This run uses the IHP SG13G2 PDK with a modified .lib file. The gates' delay, capacitance and power values were changed, so the results differ from those of the original IHP SG13G2. The other PDK files (.lef, .gds, wire RC) are unchanged.

===== src/rtl/hazard_stall_unit_pkg.sv =====
// Shared pipeline-control definitions: forwarding selects, hazard FSM states and
// the multi-cycle latency default used by the stall/flush controller.
package hazard_stall_unit_pkg;

    // Operand forwarding selects (used by the bypass network next to this unit)
    typedef enum logic [1:0] {
        FWD_RF  = 2'b00,
        FWD_WB  = 2'b01,
        FWD_MEM = 2'b10
    } fwd_sel_e;

    typedef enum logic {
        HZ_RUN  = 1'b0,
        HZ_BUSY = 1'b1
    } hz_state_e;

    localparam int MC_LAT_DEFAULT = 4;
    localparam int MC_CNT_W       = 4;

    // A load in EX feeding a register the ID instruction reads; x0 is never a hazard.
    function automatic logic load_use_hit(
        input logic       mem_read,
        input logic [4:0] rd,
        input logic [4:0] rs1,
        input logic       rs1_used,
        input logic [4:0] rs2,
        input logic       rs2_used
    );
        return mem_read && (rd != 5'd0) &&
               ((rs1_used && (rs1 == rd)) || (rs2_used && (rs2 == rd)));
    endfunction

endpackage


===== src/rtl/hazard_stall_unit_mc_timer.sv =====
// Loadable down-counter with zero flag; times the remaining BUSY cycles of a
// multi-cycle EX operation.
module mc_timer
    import hazard_stall_unit_pkg::*;
(
    input  logic                clk,
    input  logic                rst,
    input  logic                load_i,
    input  logic [MC_CNT_W-1:0] load_val_i,
    input  logic                dec_i,
    output logic [MC_CNT_W-1:0] cnt_o,
    output logic                zero_o
);

    logic [MC_CNT_W-1:0] cnt_q;

    // NOTE: state registers use non-blocking (<=) so every flop samples pre-edge values.
    always_ff @(posedge clk) begin
        if (rst) begin
            cnt_q <= '0;
        end else if (load_i) begin
            cnt_q <= load_val_i;
        end else if (dec_i && (cnt_q != '0)) begin
            cnt_q <= cnt_q - MC_CNT_W'(1);
        end
    end

    assign cnt_o  = cnt_q;
    assign zero_o = (cnt_q == '0);

endmodule


===== src/rtl/hazard_stall_unit.sv =====
// Stall/flush controller for the 5-stage RV32 pipeline: load-use bubbles,
// multi-cycle EX holds, data-memory freezes and taken-branch flushes.
module hazard_stall_unit
    import hazard_stall_unit_pkg::*;
#(
    parameter int MC_LAT = MC_LAT_DEFAULT,  // legal range 2..16
    parameter int CNT_W  = 32
) (
    input  logic             clk,
    input  logic             rst,
    input  logic [4:0]       id_rs1,
    input  logic [4:0]       id_rs2,
    input  logic             id_rs1_used,
    input  logic             id_rs2_used,
    input  logic [4:0]       ex_rd,
    input  logic             ex_mem_read,
    input  logic             ex_multicycle,
    input  logic             ex_branch_taken,
    input  logic             dmem_busy,
    output logic             stall_pc,
    output logic             stall_if_id,
    output logic             stall_id_ex,
    output logic             stall_ex_me,
    output logic             flush_if_id,
    output logic             flush_id_ex,
    output logic             flush_ex_me,
    output logic             mc_done,
    output logic [CNT_W-1:0] stall_cnt
);

    // Cycles still stalled after the start cycle, excluding the final mc_done cycle
    localparam logic [MC_CNT_W-1:0] MC_LOAD = MC_CNT_W'(MC_LAT - 2);

    hz_state_e           state_q, state_d;
    logic [CNT_W-1:0]    stall_cnt_q, stall_cnt_d;
    logic                tmr_load, tmr_dec, tmr_zero;
    logic [MC_CNT_W-1:0] tmr_cnt;
    logic                lu_hit;

    assign lu_hit = load_use_hit(ex_mem_read, ex_rd, id_rs1, id_rs1_used, id_rs2, id_rs2_used);

    mc_timer u_mc_timer (
        .clk        (clk),
        .rst        (rst),
        .load_i     (tmr_load),
        .load_val_i (MC_LOAD),
        .dec_i      (tmr_dec),
        .cnt_o      (tmr_cnt),
        .zero_o     (tmr_zero)
    );

    always_comb begin
        // NOTE: every output gets a default first so no path through this block infers a latch.
        stall_pc    = 1'b0;
        stall_if_id = 1'b0;
        stall_id_ex = 1'b0;
        stall_ex_me = 1'b0;
        flush_if_id = 1'b0;
        flush_id_ex = 1'b0;
        flush_ex_me = 1'b0;
        mc_done     = 1'b0;
        tmr_load    = 1'b0;
        tmr_dec     = 1'b0;
        state_d     = state_q;

        if (rst) begin
            state_d = HZ_RUN;
        end else if (dmem_busy) begin
            // Freeze: a taken branch stays parked in EX and is honoured afterwards
            stall_pc    = 1'b1;
            stall_if_id = 1'b1;
            stall_id_ex = 1'b1;
            stall_ex_me = 1'b1;
        end else if (state_q == HZ_RUN) begin
            if (ex_branch_taken) begin
                flush_if_id = 1'b1;
                flush_id_ex = 1'b1;
            end else if (ex_multicycle) begin
                stall_pc    = 1'b1;
                stall_if_id = 1'b1;
                stall_id_ex = 1'b1;
                flush_ex_me = 1'b1;
                tmr_load    = 1'b1;
                state_d     = HZ_BUSY;
            end else if (lu_hit) begin
                stall_pc    = 1'b1;
                stall_if_id = 1'b1;
                flush_id_ex = 1'b1;
            end
        end else if (!tmr_zero) begin
            stall_pc    = 1'b1;
            stall_if_id = 1'b1;
            stall_id_ex = 1'b1;
            flush_ex_me = 1'b1;
            tmr_dec     = 1'b1;
        end else begin
            // ex_multicycle is ignored here so the finishing op does not restart
            mc_done = 1'b1;
            state_d = HZ_RUN;
        end
    end

    assign stall_cnt_d = stall_pc ? stall_cnt_q + CNT_W'(1) : stall_cnt_q;

    always_ff @(posedge clk) begin
        if (rst) begin
            state_q     <= HZ_RUN;
            stall_cnt_q <= '0;
        end else begin
            state_q     <= state_d;
            stall_cnt_q <= stall_cnt_d;
        end
    end

    assign stall_cnt = stall_cnt_q;

endmodule


===== config.mk =====
export PLATFORM = ihp-sg13g2
export DESIGN_NAME = hazard_stall_unit
export DESIGN_NICKNAME = d
export VERILOG_FILES = /design/src/rtl/hazard_stall_unit_pkg.sv /design/src/rtl/hazard_stall_unit_mc_timer.sv /design/src/rtl/hazard_stall_unit.sv
export SDC_FILE = /design/constraint.sdc
export NUM_CORES = 1
export LEC_CHECK = 0
export BUFFER_PORTS_ARGS = -buffer_cell sg13g2_buf_2
export CAP_MARGIN = 20
export CELL_PAD_IN_SITES_DETAIL_PLACEMENT = 1
export CELL_PAD_IN_SITES_GLOBAL_PLACEMENT = 1
export CORE_MARGIN = 24
export CORE_UTILIZATION = 42
export CTS_CLUSTER_SIZE = 6
export DETAILED_ROUTE_END_ITERATION = 10
export LIB_FILES = /design/modified/sg13g2_stdcell_typ_1p20V_25C.lib
export PLACE_DENSITY = 0.87
export SLEW_MARGIN = 5
export SYNTH_ARGS = -nofsm -noshare
export SYNTH_HDL_FRONTEND = slang
export SYNTH_SLANG_ARGS = --single-unit

===== constraint.sdc =====
create_clock -name clk -period 1.18 [get_ports clk]
set_input_delay 0.059 -clock clk [delete_from_list [all_inputs] [get_ports clk]]
set_output_delay 0.059 -clock clk [all_outputs]
set_load 0.03 [all_outputs]

===== ihp-sg13g2_excerpts/config.mk =====
# Some lines of ihp-sg13g2/config.mk
# A value set with ?= is a default, which the design's own settings replace.
export DONT_USE_CELLS += \
sg13g2_lgcp_1 \
sg13g2_sighold \
sg13g2_slgcp_1 \
sg13g2_dfrbp_2
export CORE_MARGIN ?= 17.5
export PLACE_DENSITY ?= 0.65
export MIN_ROUTING_LAYER    ?= Metal2
export MAX_ROUTING_LAYER    ?= Metal5

===== ihp-sg13g2_excerpts/tech.lef =====
# Some lines of ihp-sg13g2/lef/sg13g2_tech.lef
LAYER Metal2
  TYPE ROUTING ;
  DIRECTION VERTICAL ;
  PITCH 0.48 ;
  WIDTH 0.20 ;
END Metal2
LAYER Metal3
  TYPE ROUTING ;
  DIRECTION HORIZONTAL ;
  PITCH 0.42 ;
  WIDTH 0.20 ;
END Metal3
LAYER Metal4
  TYPE ROUTING ;
  DIRECTION VERTICAL ;
  PITCH 0.48 ;
  WIDTH 0.20 ;
END Metal4
LAYER Metal5
  TYPE ROUTING ;
  DIRECTION HORIZONTAL ;
  PITCH 0.42 ;
  WIDTH 0.20 ;
END Metal5
# Some lines of ihp-sg13g2/lef/sg13g2_stdcell.lef
SITE CoreSite
  CLASS CORE ;
  SIZE 0.48 BY 3.78 ;
END CoreSite

===== ihp-sg13g2_excerpts/setRC.tcl =====
# Some lines of ihp-sg13g2/setRC.tcl
# kohm/um and pF/um, for estimates until the routed wires are extracted.
set_layer_rc -layer Metal2 -resistance 2.53519E-03 -capacitance 1.69121E-04
set_layer_rc -layer Metal3 -resistance 1.54329E-03 -capacitance 1.82832E-04
set_layer_rc -layer Metal4 -resistance 6.31424E-04 -capacitance 1.66454E-04
set_layer_rc -layer Metal5 -resistance 6.84051E-04 -capacitance 8.57431E-05
set_wire_rc -signal -resistance 2.07259E-03 -capacitance 1.73072E-04
set_wire_rc -clock -resistance 2.48603E-03 -capacitance 1.44812E-04

===== ihp-sg13g2_excerpts/modified/cells.lib =====
/* modified .lib (not the original values) */
/* An excerpt, not the whole library; the values are the modified ones that the flow read. Cells:
   for some kinds of gate, the type with the most instances after synthesis of run 1. It also covers
   part of the worst setup path after synthesis of run 1. Delay tables are given for some arcs of
   that path, cut to the rows and columns near its slews and loads. Of an arc's conditions, only
   those that set its delay on the path are kept. Further tables are examples, with their first few
   index points only. Other cells, attributes and tables are omitted. */
/* /design/modified/sg13g2_stdcell_typ_1p20V_25C.lib (modified) */
library (sg13g2_stdcell_typ_1p20V_25C) {
  delay_model : table_lookup;
  capacitive_load_unit (1,pf);
  leakage_power_unit : "1pW";
  time_unit : "1ns";
  voltage_unit : "1V";
  input_threshold_pct_fall : 50;
  input_threshold_pct_rise : 50;
  nom_voltage : 1.2;
  output_threshold_pct_fall : 50;
  output_threshold_pct_rise : 50;
  slew_lower_threshold_pct_fall : 20;
  slew_lower_threshold_pct_rise : 20;
  slew_upper_threshold_pct_fall : 80;
  slew_upper_threshold_pct_rise : 80;
  power_lut_template (POWER_7x7ds1) {
    variable_1 : input_transition_time;
    variable_2 : total_output_net_capacitance;
  }
  lu_table_template (TIMING_DELAY_7x7ds1) {
    variable_1 : input_net_transition;
    variable_2 : total_output_net_capacitance;
  }
  power_lut_template (passive_POWER_7x1ds1) {
    variable_1 : input_transition_time;
  }
  cell (sg13g2_a21o_1) {
    area : 12.7008;
    cell_leakage_power : 121.888;
    pin (X) {
      direction : "output";
      function : "((A1*A2)+B1)";
      max_capacitance : 0.3;
      timing () {
        related_pin : "A1";
        timing_sense : positive_unate;
        timing_type : combinational;
        cell_rise (TIMING_DELAY_7x7ds1) {
          index_1 ("0.0186, 0.0966");
          index_2 ("0.001, 0.0234, 0.039");
          values ( \
            "0.0468458, 0.0878468, 0.113374", \
            "0.0676529, 0.108726, 0.134242" \
          );
        }
      }
      internal_power () {
        related_pin : "B1";
        rise_power (POWER_7x7ds1) {
          index_1 ("0.0186, 0.0966");
          index_2 ("0.001, 0.0234, 0.039");
          values ( \
            "0.00374613, 0.00399556, 0.00399642", \
            "0.00353273, 0.00374442, 0.00382479" \
          );
        }
      }
    }
    pin (A1) {
      direction : "input";
      capacitance : 0.00277193;
    }
    pin (A2) {
      direction : "input";
      capacitance : 0.00286349;
    }
    pin (B1) {
      direction : "input";
      capacitance : 0.00268426;
    }
  }
  cell (sg13g2_and2_1) {
    area : 9.072;
    cell_leakage_power : 107.336;
    pin (X) {
      direction : "output";
      function : "(A*B)";
      max_capacitance : 0.3;
    }
    pin (A) {
      direction : "input";
      capacitance : 0.00205947;
    }
    pin (B) {
      direction : "input";
      capacitance : 0.00205426;
    }
  }
  cell (sg13g2_and4_1) {
    area : 14.5152;
    pin (X) {
      direction : "output";
      function : "(A*B*C*D)";
      max_capacitance : 0.3;
      timing () {
        related_pin : "C";
        timing_sense : positive_unate;
        timing_type : combinational;
        cell_rise (TIMING_DELAY_7x7ds1) {
          index_1 ("0.0966, 0.174");
          index_2 ("0.001, 0.0234, 0.039");
          values ( \
            "0.11151, 0.168293, 0.199191", \
            "0.126181, 0.183745, 0.214727" \
          );
        }
      }
    }
    pin (A) {
      direction : "input";
      capacitance : 0.00191951;
    }
    pin (B) {
      direction : "input";
      capacitance : 0.00202159;
    }
    pin (C) {
      direction : "input";
      capacitance : 0.00201786;
    }
    pin (D) {
      direction : "input";
      capacitance : 0.00202431;
    }
  }
  cell (sg13g2_buf_1) {
    area : 7.2576;
    cell_leakage_power : 61.7775;
    pin (X) {
      direction : "output";
      function : "A";
      max_capacitance : 0.3;
    }
    pin (A) {
      direction : "input";
      capacitance : 0.00237656;
    }
  }
  cell (sg13g2_buf_8) {
    area : 23.5872;
    pin (X) {
      direction : "output";
      function : "A";
      max_capacitance : 2.4;
      timing () {
        related_pin : "A";
        timing_sense : positive_unate;
        timing_type : combinational;
        cell_rise (TIMING_DELAY_7x7ds1) {
          index_1 ("0.0186, 0.0966");
          index_2 ("0.001, 0.1872");
          values ( \
            "0.0463724, 0.10683", \
            "0.0777532, 0.139187" \
          );
        }
      }
    }
    pin (A) {
      direction : "input";
      capacitance : 0.00899407;
    }
  }
  cell (sg13g2_dfrbpq_1) {
    area : 48.9888;
    cell_leakage_power : 321.625;
    pin (Q) {
      direction : "output";
      function : "IQ";
      max_capacitance : 0.3;
      timing () {
        related_pin : "CLK";
        timing_sense : non_unate;
        timing_type : rising_edge;
        cell_rise (TIMING_DELAY_7x7ds1) {
          index_1 ("0.0186, 0.0966");
          index_2 ("0.039, 0.0648, 0.108");
          values ( \
            "0.150977, 0.191943, 0.260082", \
            "0.172786, 0.213548, 0.281732" \
          );
        }
      }
    }
    pin (CLK) {
      direction : "input";
      capacitance : 0.00279738;
      internal_power () {
        rise_power (passive_POWER_7x1ds1) {
          index_1 ("0.0186, 0.0966, 0.174");
          values ( \
            "0.0079537, 0.00767556, 0.00769457" \
          );
        }
      }
    }
    pin (D) {
      direction : "input";
      capacitance : 0.00143382;
    }
    pin (RESET_B) {
      direction : "input";
      capacitance : 0.00513753;
    }
    ff (IQ,IQN) {
      clear : "RESET_B'";
      clocked_on : "CLK";
      next_state : "D";
    }
  }
  cell (sg13g2_inv_1) {
    area : 5.4432;
    cell_leakage_power : 35.9118;
    pin (Y) {
      direction : "output";
      function : "!(A)";
      max_capacitance : 0.3;
      timing () {
        related_pin : "A";
        timing_sense : negative_unate;
        timing_type : combinational;
        cell_rise (TIMING_DELAY_7x7ds1) {
          index_1 ("0.0186, 0.0966");
          index_2 ("0.001, 0.0234, 0.039");
          values ( \
            "0.0125445, 0.0517871, 0.0781636", \
            "0.0242984, 0.0777012, 0.105129" \
          );
        }
      }
    }
    pin (A) {
      direction : "input";
      capacitance : 0.00209324;
    }
  }
  cell (sg13g2_mux2_1) {
    area : 18.144;
    cell_leakage_power : 192.144;
    pin (X) {
      direction : "output";
      function : "(!S*A0)+(S*A1)";
      max_capacitance : 0.3;
      timing () {
        related_pin : "S";
        timing_sense : negative_unate;
        timing_type : combinational;
        when : "(A0 * !A1)";
        cell_rise (TIMING_DELAY_7x7ds1) {
          index_1 ("0.0186, 0.0966");
          index_2 ("0.001, 0.0234");
          values ( \
            "0.082049, 0.131211", \
            "0.105693, 0.154928" \
          );
        }
      }
      internal_power () {
        related_pin : "S";
        rise_power (POWER_7x7ds1) {
          index_1 ("0.0186, 0.0966");
          index_2 ("0.001, 0.0234, 0.039");
          values ( \
            "0.00735218, 0.00766047, 0.00768274", \
            "0.0072782, 0.00757085, 0.00761816" \
          );
        }
      }
    }
    pin (A0) {
      direction : "input";
      capacitance : 0.00233566;
    }
    pin (A1) {
      direction : "input";
      capacitance : 0.00242307;
    }
    pin (S) {
      direction : "input";
      capacitance : 0.00424226;
    }
  }
  cell (sg13g2_nand3_1) {
    area : 9.072;
    cell_leakage_power : 44.4642;
    pin (Y) {
      direction : "output";
      function : "!(A*B*C)";
      max_capacitance : 0.3;
    }
    pin (A) {
      direction : "input";
      capacitance : 0.00270698;
    }
    pin (B) {
      direction : "input";
      capacitance : 0.00282892;
    }
    pin (C) {
      direction : "input";
      capacitance : 0.00280042;
    }
  }
  cell (sg13g2_nand4_1) {
    area : 10.8864;
    pin (Y) {
      direction : "output";
      function : "!(A*B*C*D)";
      max_capacitance : 0.3;
      timing () {
        related_pin : "D";
        timing_sense : negative_unate;
        timing_type : combinational;
        cell_fall (TIMING_DELAY_7x7ds1) {
          index_1 ("0.0186, 0.0966, 0.174, 0.3294");
          index_2 ("0.001, 0.0234");
          values ( \
            "0.058899, 0.185232", \
            "0.0772437, 0.205889", \
            "0.089815, 0.22254", \
            "0.108268, 0.251351" \
          );
        }
      }
    }
    pin (A) {
      direction : "input";
      capacitance : 0.00269877;
    }
    pin (B) {
      direction : "input";
      capacitance : 0.00282972;
    }
    pin (C) {
      direction : "input";
      capacitance : 0.00284733;
    }
    pin (D) {
      direction : "input";
      capacitance : 0.00281938;
    }
  }
  cell (sg13g2_nor2_1) {
    area : 7.2576;
    cell_leakage_power : 31.5109;
    pin (Y) {
      direction : "output";
      function : "!(A+B)";
      max_capacitance : 0.3;
      timing () {
        related_pin : "A";
        timing_sense : negative_unate;
        timing_type : combinational;
        cell_rise (TIMING_DELAY_7x7ds1) {
          index_1 ("0.0186, 0.0966, 0.174");
          index_2 ("0.001, 0.0234");
          values ( \
            "0.0239103, 0.0985627", \
            "0.037398, 0.116303", \
            "0.0447268, 0.131782" \
          );
        }
      }
    }
    pin (A) {
      direction : "input";
      capacitance : 0.00255417;
    }
    pin (B) {
      direction : "input";
      capacitance : 0.00245201;
    }
  }
  cell (sg13g2_o21ai_1) {
    area : 9.072;
    cell_leakage_power : 50.656;
    pin (Y) {
      direction : "output";
      function : "!((A1+A2)*B1)";
      max_capacitance : 0.3;
      timing () {
        related_pin : "A2";
        timing_sense : negative_unate;
        timing_type : combinational;
        cell_rise (TIMING_DELAY_7x7ds1) {
          index_1 ("0.0186, 0.0966");
          index_2 ("0.001, 0.0234");
          values ( \
            "0.0456174, 0.168764", \
            "0.06856, 0.196554" \
          );
        }
      }
    }
    pin (A1) {
      direction : "input";
      capacitance : 0.00337155;
    }
    pin (A2) {
      direction : "input";
      capacitance : 0.0033406;
    }
    pin (B1) {
      direction : "input";
      capacitance : 0.00320963;
    }
  }
  cell (sg13g2_or4_1) {
    area : 14.5152;
    cell_leakage_power : 94.3228;
    pin (X) {
      direction : "output";
      function : "(A+B+C+D)";
      max_capacitance : 0.3;
      timing () {
        related_pin : "B";
        timing_sense : positive_unate;
        timing_type : combinational;
        cell_fall (TIMING_DELAY_7x7ds1) {
          index_1 ("0.0186, 0.0966");
          index_2 ("0.001, 0.0234, 0.039");
          values ( \
            "0.152313, 0.225337, 0.259976", \
            "0.174595, 0.24775, 0.282542" \
          );
        }
      }
    }
    pin (A) {
      direction : "input";
      capacitance : 0.00183737;
    }
    pin (B) {
      direction : "input";
      capacitance : 0.00177298;
    }
    pin (C) {
      direction : "input";
      capacitance : 0.00174972;
    }
    pin (D) {
      direction : "input";
      capacitance : 0.00169143;
    }
  }
  cell (sg13g2_tiehi) {
    area : 7.2576;
    cell_leakage_power : 48.1949;
    pin (L_HI) {
      direction : "output";
      function : "1";
    }
  }
  cell (sg13g2_xor2_1) {
    area : 14.5152;
    cell_leakage_power : 140.461;
    pin (X) {
      direction : "output";
      function : "(A^B)";
      max_capacitance : 0.3;
      timing () {
        related_pin : "A";
        timing_sense : non_unate;
        timing_type : combinational;
        cell_rise (TIMING_DELAY_7x7ds1) {
          index_1 ("0.0186, 0.0966");
          index_2 ("0.001, 0.0234");
          values ( \
            "0.0352357, 0.1144", \
            "0.0524038, 0.13426" \
          );
        }
      }
    }
    pin (A) {
      direction : "input";
      capacitance : 0.00471112;
    }
    pin (B) {
      direction : "input";
      capacitance : 0.0042112;
    }
  }
}

Results with the modified .lib:
=== Use of the excerpt's cells after synthesis of run 1 ===
{| class="wikitable"
|+ Instances and area
! library cell !! number !! area of all instances (um^2)
|-
| dfrbpq_1 || 37 || 1,812.6
|-
| nor2_1 || 26 || 188.7
|-
| a21o_1 || 21 || 266.7
|-
| inv_1 || 20 || 108.9
|-
| nand3_1 || 19 || 172.4
|-
| buf_1 || 13 || 94.3
|-
| mux2_1 || 12 || 217.7
|-
| nand4_1 || 11 || 119.8
|-
| and2_1 || 11 || 99.8
|-
| o21ai_1 || 10 || 90.7
|-
| and4_1 || 8 || 116.1
|-
| xor2_1 || 8 || 116.1
|-
| or4_1 || 5 || 72.6
|-
| buf_8 || 1 || 23.6
|-
| tiehi || 1 || 7.3
|-
| types not in the excerpt (12) || 78 || 734.7
|-
| all cells || 281 || 4,242.0
|}

=== Cell delays on the worst setup path before layout of run 1 ===
Ideal clock, no wire load.

* Kind: register to register
* Clock arrival at the launching flip-flop: 0.0000 ns

{| class="wikitable"
|+ Arc by arc
! library cell !! timing arc !! edge in and out !! input transition (ns) !! load (pF) !! cell delay (ns) !! output arrival (ns)
|-
| dfrbpq_1 || CLK to Q || rise to rise || 0.0000 || 0.0405 || 0.1482 || 0.1482
|-
| and4_1 || C to X || rise to rise || 0.0979 || 0.0091 || 0.1324 || 0.2806
|-
| buf_8 || A to X || rise to rise || 0.0429 || 0.0196 || 0.0622 || 0.3428
|-
| nand4_1 || D to Y || rise to fall || 0.0203 || 0.0018 || 0.0635 || 0.4063
|-
| or4_1 || B to X || fall to fall || 0.0502 || 0.0032 || 0.1684 || 0.5747
|-
| o21ai_1 || A2 to Y || fall to rise || 0.0358 || 0.0217 || 0.1656 || 0.7403
|-
| nand4_1 || D to Y || rise to fall || 0.1920 || 0.0042 || 0.1111 || 0.8514
|-
| mux2_1 || S to X || fall to rise || 0.0683 || 0.0014 || 0.0980 || 0.9495
|}

* Arrival time: 0.9495 ns
* Required time: 1.1143 ns
* Setup slack: 0.1648 ns

Results with the modified .lib:
==> impl_metrics.toml, run 1 <==
[outcome]
status = "finished clean"

[yosys]
ys_seq_area_share_pct = 42.73
ys_ff_latch = 37
netlist_area_sq_um = 4242
syn_inst = 281
synth.distinct_cells = 27
synth.top_cell.area_share_pct = 42.73
yosys.area.top_type = "dfrbpq_1"
yosys_warnings = 1
syn_avg_cell_area_sq_um = 15.10
synth.area.top_cells = "dfrbpq_1, a21o_1, mux2_1"

[setup_path]
crit_type = "reg -> reg"
cp_max_fo = 7
crit_top_cell = "nand4_1"
max_stage_delay_ns = 0.17
timing.critical_path.buf_inv = 1
cp_top_family = "simple AND/OR/NAND/NOR gates"
arrival_ns = 1.14
required_ns = 1.29
slowest_stage = "or4_1"
crit_chain = "and4_1 -> nand4_1 -> or4_1 -> o21ai_1 -> buf_2 -> nand4_1 -> mux2_1"
worstSetupStartpointType = "register"
cp-end-kind = "register"

[cts]
cts_tree = "built"
clock_sinks = 37
cts_hold_buffers = 0
cts_root_buf = "buf_4"
clkTransAtPathRegs_ns = 0.03
clock_latency_ns = 0.18
clockBufferDepth = 2
htreeDepth = 3
numCtsBuffers = 9

[pwr]
internal_power_w = 0.001499
irDropWorstVdd_v = 0.003217
clkPwrFrac_pct = 26.8
p_comb_share_pct = 8.7
p_per_area_nw_per_um2 = 364.5
netSwitchingFraction_pct = 21.93
p_sw_w = 0.0004212
p_leak_nw = 186.3
p_seq_share_pct = 64.5

[sta]
setup_violations = 0
tightest_slew_ns = 0.2790
fmax_ghz = 0.9712
rsz0062_at_grt = "false"
post-route-min-period_ns = 1.030
finalHoldViolations = 0
slew_headroom_pct = 88.87
drv_fanout = 0
period_share_pct = 87.26
fin_setup_tns_ns = 0
maxSlewViolCount = 0
skew_ns = 0.006464

[grt]
grt_overflow = 0
grt_pass1_wl_mm = 15.06
grt_pass1_vias = 2291
grt_max_degree = 9
antenna_found_initial = 0
grt_util_all_layers_pct = 6.158

[floorplanning]
die_area_sq_um = 22050
coreArea_sq_um = 9480
ios = 63
tap_cells = 0
die_h_um = 148.5
initial_core_util_pct = 44.75
die-width_um = 148.5
rows = 25

[placement]
dp_cells = 382
io_buffers = 62
post-dp-hpwl_mm = 8.011
placed_area_sq_um = 5073
gp_congestion = 0.5001

[layout]
area_growth_pct = 24.21
seqCellArea_sq_um = 1813
multi_input_area_sq_um = 2186
diodes = 0
layout.nets = 421
fillerInstances = 699
drive_gt1_share_pct = 19.30
fin_area_sq_um = 5269
instances_no_fill = 399

[routing]
drtPass1Iterations = 4
drt_iter0_drc = 142
drt-total-wl_mm = 9.939
post-route-drc-count = 0
vias_per_cell = 5.622
vias = 2243
antenna_left = 0
wl_per_cell_um = 24.91

[worst_hold_path]
worstHoldPathType = "in -> reg"

[flow_run]
cap_violations = 0
[path summary, 6_finish.rpt]
path	depth (start not counted)	slack, ns	endpoint	startpoint
max	7	0.15	stall_cnt[19]	stall_cnt[1]
min	4	0.04	u_mc_timer.cnt_o[2]	dmem_busy
max reg2reg	7	0.15	stall_cnt[19]	stall_cnt[1]
min reg2reg	2	0.16	u_mc_timer.cnt_o[3]	u_mc_timer.cnt_o[3]
[power by group through the flow]
stage / Sequential [W] / Clock, W / Combinational [W]
detailed placement: 0.00125 / 0 / 0.000164
global route: 0.00124 / 0.000591 / 0.000186
floorplan: 0.00126 / 0 / 0.0000942
CTS: 0.00124 / 0.000530 / 0.000164
global placement: 0.00125 / 0 / 0.000156
finish: 0.00124 / 0.000515 / 0.000166
[cell type report]
type,count,share of cell area [%]
Clock buffer,12,2.996
Sequential cell,37,34.40
Inverter,20,2.066
Timing Repair Buffer,85,13.95
Multi-Input combinational cell,208,41.49
Tie cell,37,5.096
[worst register-to-register path: cells and delay by family (launching register included)]
family,cells,stage delay [ns]
buffers and inverters,1,0.10
DFF,1,0.14
muxes,1,0.11
and+or+nand+nor,4,0.54
AOI/OAI and AO/OA,1,0.08
[stage by stage]
stage / utilization, % / setup slack, ns / total power, W / hold slack [ns]
finish: 55.58 / 0.1503 / 0.001921 / 0.03784
global route: 55.58 / 0.07281 / 0.002016 / 0.04514
CTS: 55.18 / 0.03345 / 0.001934 / 0.03137
detailed placement: 53.51 / 0.03981 / 0.001415 / 0.1585
global placement: 53.51 / 0.1316 / 0.001407 / 0.1569
floorplan: - / 0.1648 / 0.001350 / 0.1456
[cell usage after synthesis]
cell type / number
a21o_1: 21
a21oi_1: 21
a221oi_1: 1
a22oi_1: 3
and2_1: 11
and3_1: 3
and4_1: 8
buf_1: 13
buf_2: 1
buf_8: 1
dfrbpq_1: 37
inv_1: 20
mux2_1: 12
nand2_1: 14
nand2b_1: 7
nand3_1: 19
nand4_1: 11
nor2_1: 26
nor2b_1: 11
nor3_1: 5
nor4_1: 8
o21ai_1: 10
or2_1: 1
or4_1: 5
tiehi: 1
xnor2_1: 3
xor2_1: 8
[layout by cell type (no fill, tap or decap), types with 5 or more instances in the layout]
master / count
nor3_1: 5
nand3_1: 19
buf_2: 68
o21ai_1: 10
nor2_1: 26
or4_1: 5
buf_1: 20
dfrbpq_1: 37
tiehi: 37
nor2b_1: 11
nand4_1: 11
buf_4: 9
a21o_1: 21
nor4_1: 8
mux2_1: 12
inv_1: 20
nand2b_1: 7
xor2_1: 8
a21oi_1: 21
and2_1: 11
nand2_1: 14
and4_1: 8
[state kept, by name, summed over array words and instances (netlist names)]
name,cells
u_mc_timer.cnt_o,4
state_q,1
stall_cnt,32
[logic make-up after synthesis]
| logic type | share of synthesized area, % |
|---|---|
| simple gates | 28.61 |
| other cells | 0.1711 |
| mux | 5.133 |
| buf+inv | 5.560 |
| xor+xnor | 3.764 |
| flops | 42.73 |
| compound gates | 14.03 |
[metal layers]
metal | up-vias | track usage [%] | wire length [um]
Metal5 | - | 0 | 0
Metal4 | 0 | 0.4600 | 256
Metal3 | 33 | 8.364 | 3775
Metal2 | 1000 | 16.87 | 5907
Metal1 | 1210 | - | -
[timing repair]
item,CTS,global route
resized for setup,0,0
setup endpoints to repair,0,1
setup buffers,0,5
Power figures use the tool's default switching activity.
==> run 2: changes to the inputs <==
--- a/config.mk
+++ b/config.mk
@@ -10,11 +10,11 @@
 export CELL_PAD_IN_SITES_DETAIL_PLACEMENT = 1
 export CELL_PAD_IN_SITES_GLOBAL_PLACEMENT = 1
 export CORE_MARGIN = 24
-export CORE_UTILIZATION = 42
+export CORE_UTILIZATION = 45
 export CTS_CLUSTER_SIZE = 6
 export DETAILED_ROUTE_END_ITERATION = 10
 export LIB_FILES = /design/modified/sg13g2_stdcell_typ_1p20V_25C.lib
-export PLACE_DENSITY = 0.87
+export PLACE_DENSITY = 0.92
 export SLEW_MARGIN = 5
 export SYNTH_ARGS = -nofsm -noshare
 export SYNTH_HDL_FRONTEND = slang
==> constraint.sdc (replaced) <==
create_clock -name clk -period 1.3 [get_ports clk]
set_input_delay 0.065 -clock clk [delete_from_list [all_inputs] [get_ports clk]]
set_output_delay 0.065 -clock clk [all_outputs]
set_load 0.03 [all_outputs]
Results with the modified .lib:
==> run 2 against run 1 <==
  * Maximum frequency fell by 8.1%
  * First-iteration DRC count rose by 20%
  * Sequential share of layout area rose by 0.32 points
  * Design area fell by 0.93%
==> impl_metrics.toml, run 2 (synthesis results as in run 1) <==
[cts]
htreeDepth = 3
cts_root_buf = "buf_4"
numCtsBuffers = 9
clkTransAtPathRegs_ns = 0.04
cts_hold_buffers = 0
clockBufferDepth = 2
cts_tree = "built"
clock_sinks = 37
cts_setup_buffers = 0
clock_latency_ns = 0.18
ctsResizeCount = 0

[worst_hold_path]
worstHoldPathType = "in -> reg"
min_path_cells = 4
min_to = "u_mc_timer.cnt_o[2]"
hp-start = "dmem_busy"

[layout]
seqCellArea_sq_um = 1813
drive_gt1_share_pct = 18.83
multi_input_area_sq_um = 2186
layout_common_cells = "buf_2, dfrbpq_1, tiehi, nor2_1"
largest_reg_flops = 32
diodes = 0
layout.nets = 415
instances_no_fill = 393
area_growth_pct = 23.05
final_common_cell = "buf_2"
fillerInstances = 665

[grt]
grt_overflow = 0
grt_pass1_vias = 2352
grt_pass1_wl_mm = 15.72
grt_util_all_layers_pct = 6.505
grt_max_degree = 9
antenna_found_initial = 0

[setup_path]
reg2reg_depth = 6
timing.rr.end = "stall_cnt[19]"
cp_max_fo = 8
worstSetupStartpointType = "register"
arrival_ns = 1.24
cp-end-kind = "register"
crit_top_cell = "nand4_1"
crit_chain = "and4_1 -> nand4_1 -> or4_1 -> o21ai_1 -> nand4_1 -> mux2_1"
r2r-start = "stall_cnt[6]"
slowest_stage = "o21ai_1"
cp_top_family = "simple AND/OR/NAND/NOR gates"
r2r_setup_slack_ns = 0.18
required_ns = 1.42
crit_type = "reg -> reg"
max_stage_delay_ns = 0.24
timing.critical_path.buf_inv = 0

[sta]
slew_headroom_pct = 88.31
fin_setup_tns_ns = 0
maxSlewViolCount = 0
tightest_slew_ns = 0.2930
rsz0062_at_grt = "false"
period_share_pct = 86.19
post-route-min-period_ns = 1.121
skew_ns = 0.004479
fmax_ghz = 0.8924
finalHoldViolations = 0
setup_slack_ns = 0.1795
setup_violations = 0
drv_fanout = 0

[routing]
wl_per_cell_um = 25.30
drtPass1Iterations = 4
wl_metal2_mm = 6.023
drt_iter0_drc = 170
drt-total-wl_mm = 9.944
vias_per_cell = 5.761
antenna_left = 0
wl_metal4_um = 239
vias = 2264
wl_metal3_mm = 3.650
post-route-drc-count = 0

[placement]
dp_cells = 381
gp_congestion = 0.5001
io_buffers = 62
post-dp-hpwl_mm = 8.038
post-place-ws_ns = 0.2234

[pwr]
internal_power_w = 0.001360
p_comb_share_pct = 8.5
irDropWorstVdd_v = 0.002207
p_sw_w = 0.0003841
netSwitchingFraction_pct = 22.02
clkPwrFrac_pct = 27.0
p_leak_nw = 174.3
p_per_area_nw_per_um2 = 334.2
p_seq_share_pct = 64.5

[floorplanning]
coreArea_sq_um = 9163
die_area_sq_um = 21050
ios = 63
initial_core_util_pct = 46.30
rows = 25
die_h_um = 145.1
tap_cells = 0
die-width_um = 145.1

[flow_run]
cap_violations = 0

[outcome]
status = "finished clean"
[run 2: cell count changes in the layout (fill, tap and decap cells not counted), sizes merged]
| cell | before | now |
|---|---|---|
| buf | 97 | 91 |
[run 2: worst max path at each step]
stage / from / endpoint / slack, ns / depth (start not counted)
finish: stall_cnt[6] / stall_cnt[19] / 0.18 / 6
global route: stall_cnt[1] / stall_cnt[19] / 0.12 / 6
CTS: stall_cnt[6] / stall_cnt[19] / 0.20 / 6
detailed placement: stall_cnt[3] / stall_cnt[19] / 0.22 / 6
global placement: stall_cnt[3] / stall_cnt[19] / 0.24 / 6
floorplan: stall_cnt[3] / stall_cnt[19] / 0.28 / 7
[run 2: per-stage QoR]
step	area, sq um	hold slack, ns	power [W]	util, %
after floorplan	4503	0.1456	0.001225	-
after global placement	5062	0.1549	0.001276	55.25
after detailed placement	5062	0.1603	0.001283	55.25
after CTS	5220	0.03477	0.001762	56.97
after global routing	5220	0.03898	0.001825	56.97
final	5220	0.04202	0.001745	56.97
[run 2: area by class of cell]
| class | instances | area share, % |
|---|---|---|
| clock buffer | 12 | 3.024 |
| inverter | 20 | 2.086 |
| multi-input combinational | 208 | 41.88 |
| sequential | 37 | 34.72 |
| tie | 37 | 5.144 |
| timing repair buffer | 79 | 13.14 |
[run 2: power groups by stage]
stage          sequential (W)  clock, W  combinational [W]
6_report              0.00112  0.000471           0.000149
5_1_grt               0.00113  0.000533           0.000168
4_1_cts               0.00112  0.000490           0.000148
3_5_place_dp          0.00114         0           0.000147
3_3_place_gp          0.00114         0           0.000141
2_1_floorplan         0.00114         0          0.0000855
[run 2: metal layers]
metal   up-vias  track usage [%]  part of all wire (%)
Metal2     1015            18.54                    61
Metal1     1199                -                     -
Metal4        3                0                   2.4
Metal5        -                0                  0.31
Metal3       47            8.679                    37
[run 2: worst reg2reg max path: stages, from the launching register on]
cell	delay (ns)
dfrbpq_1	0.14
and4_1	0.14
nand4_1	0.12
or4_1	0.17
o21ai_1	0.24
nand4_1	0.13
mux2_1	0.10
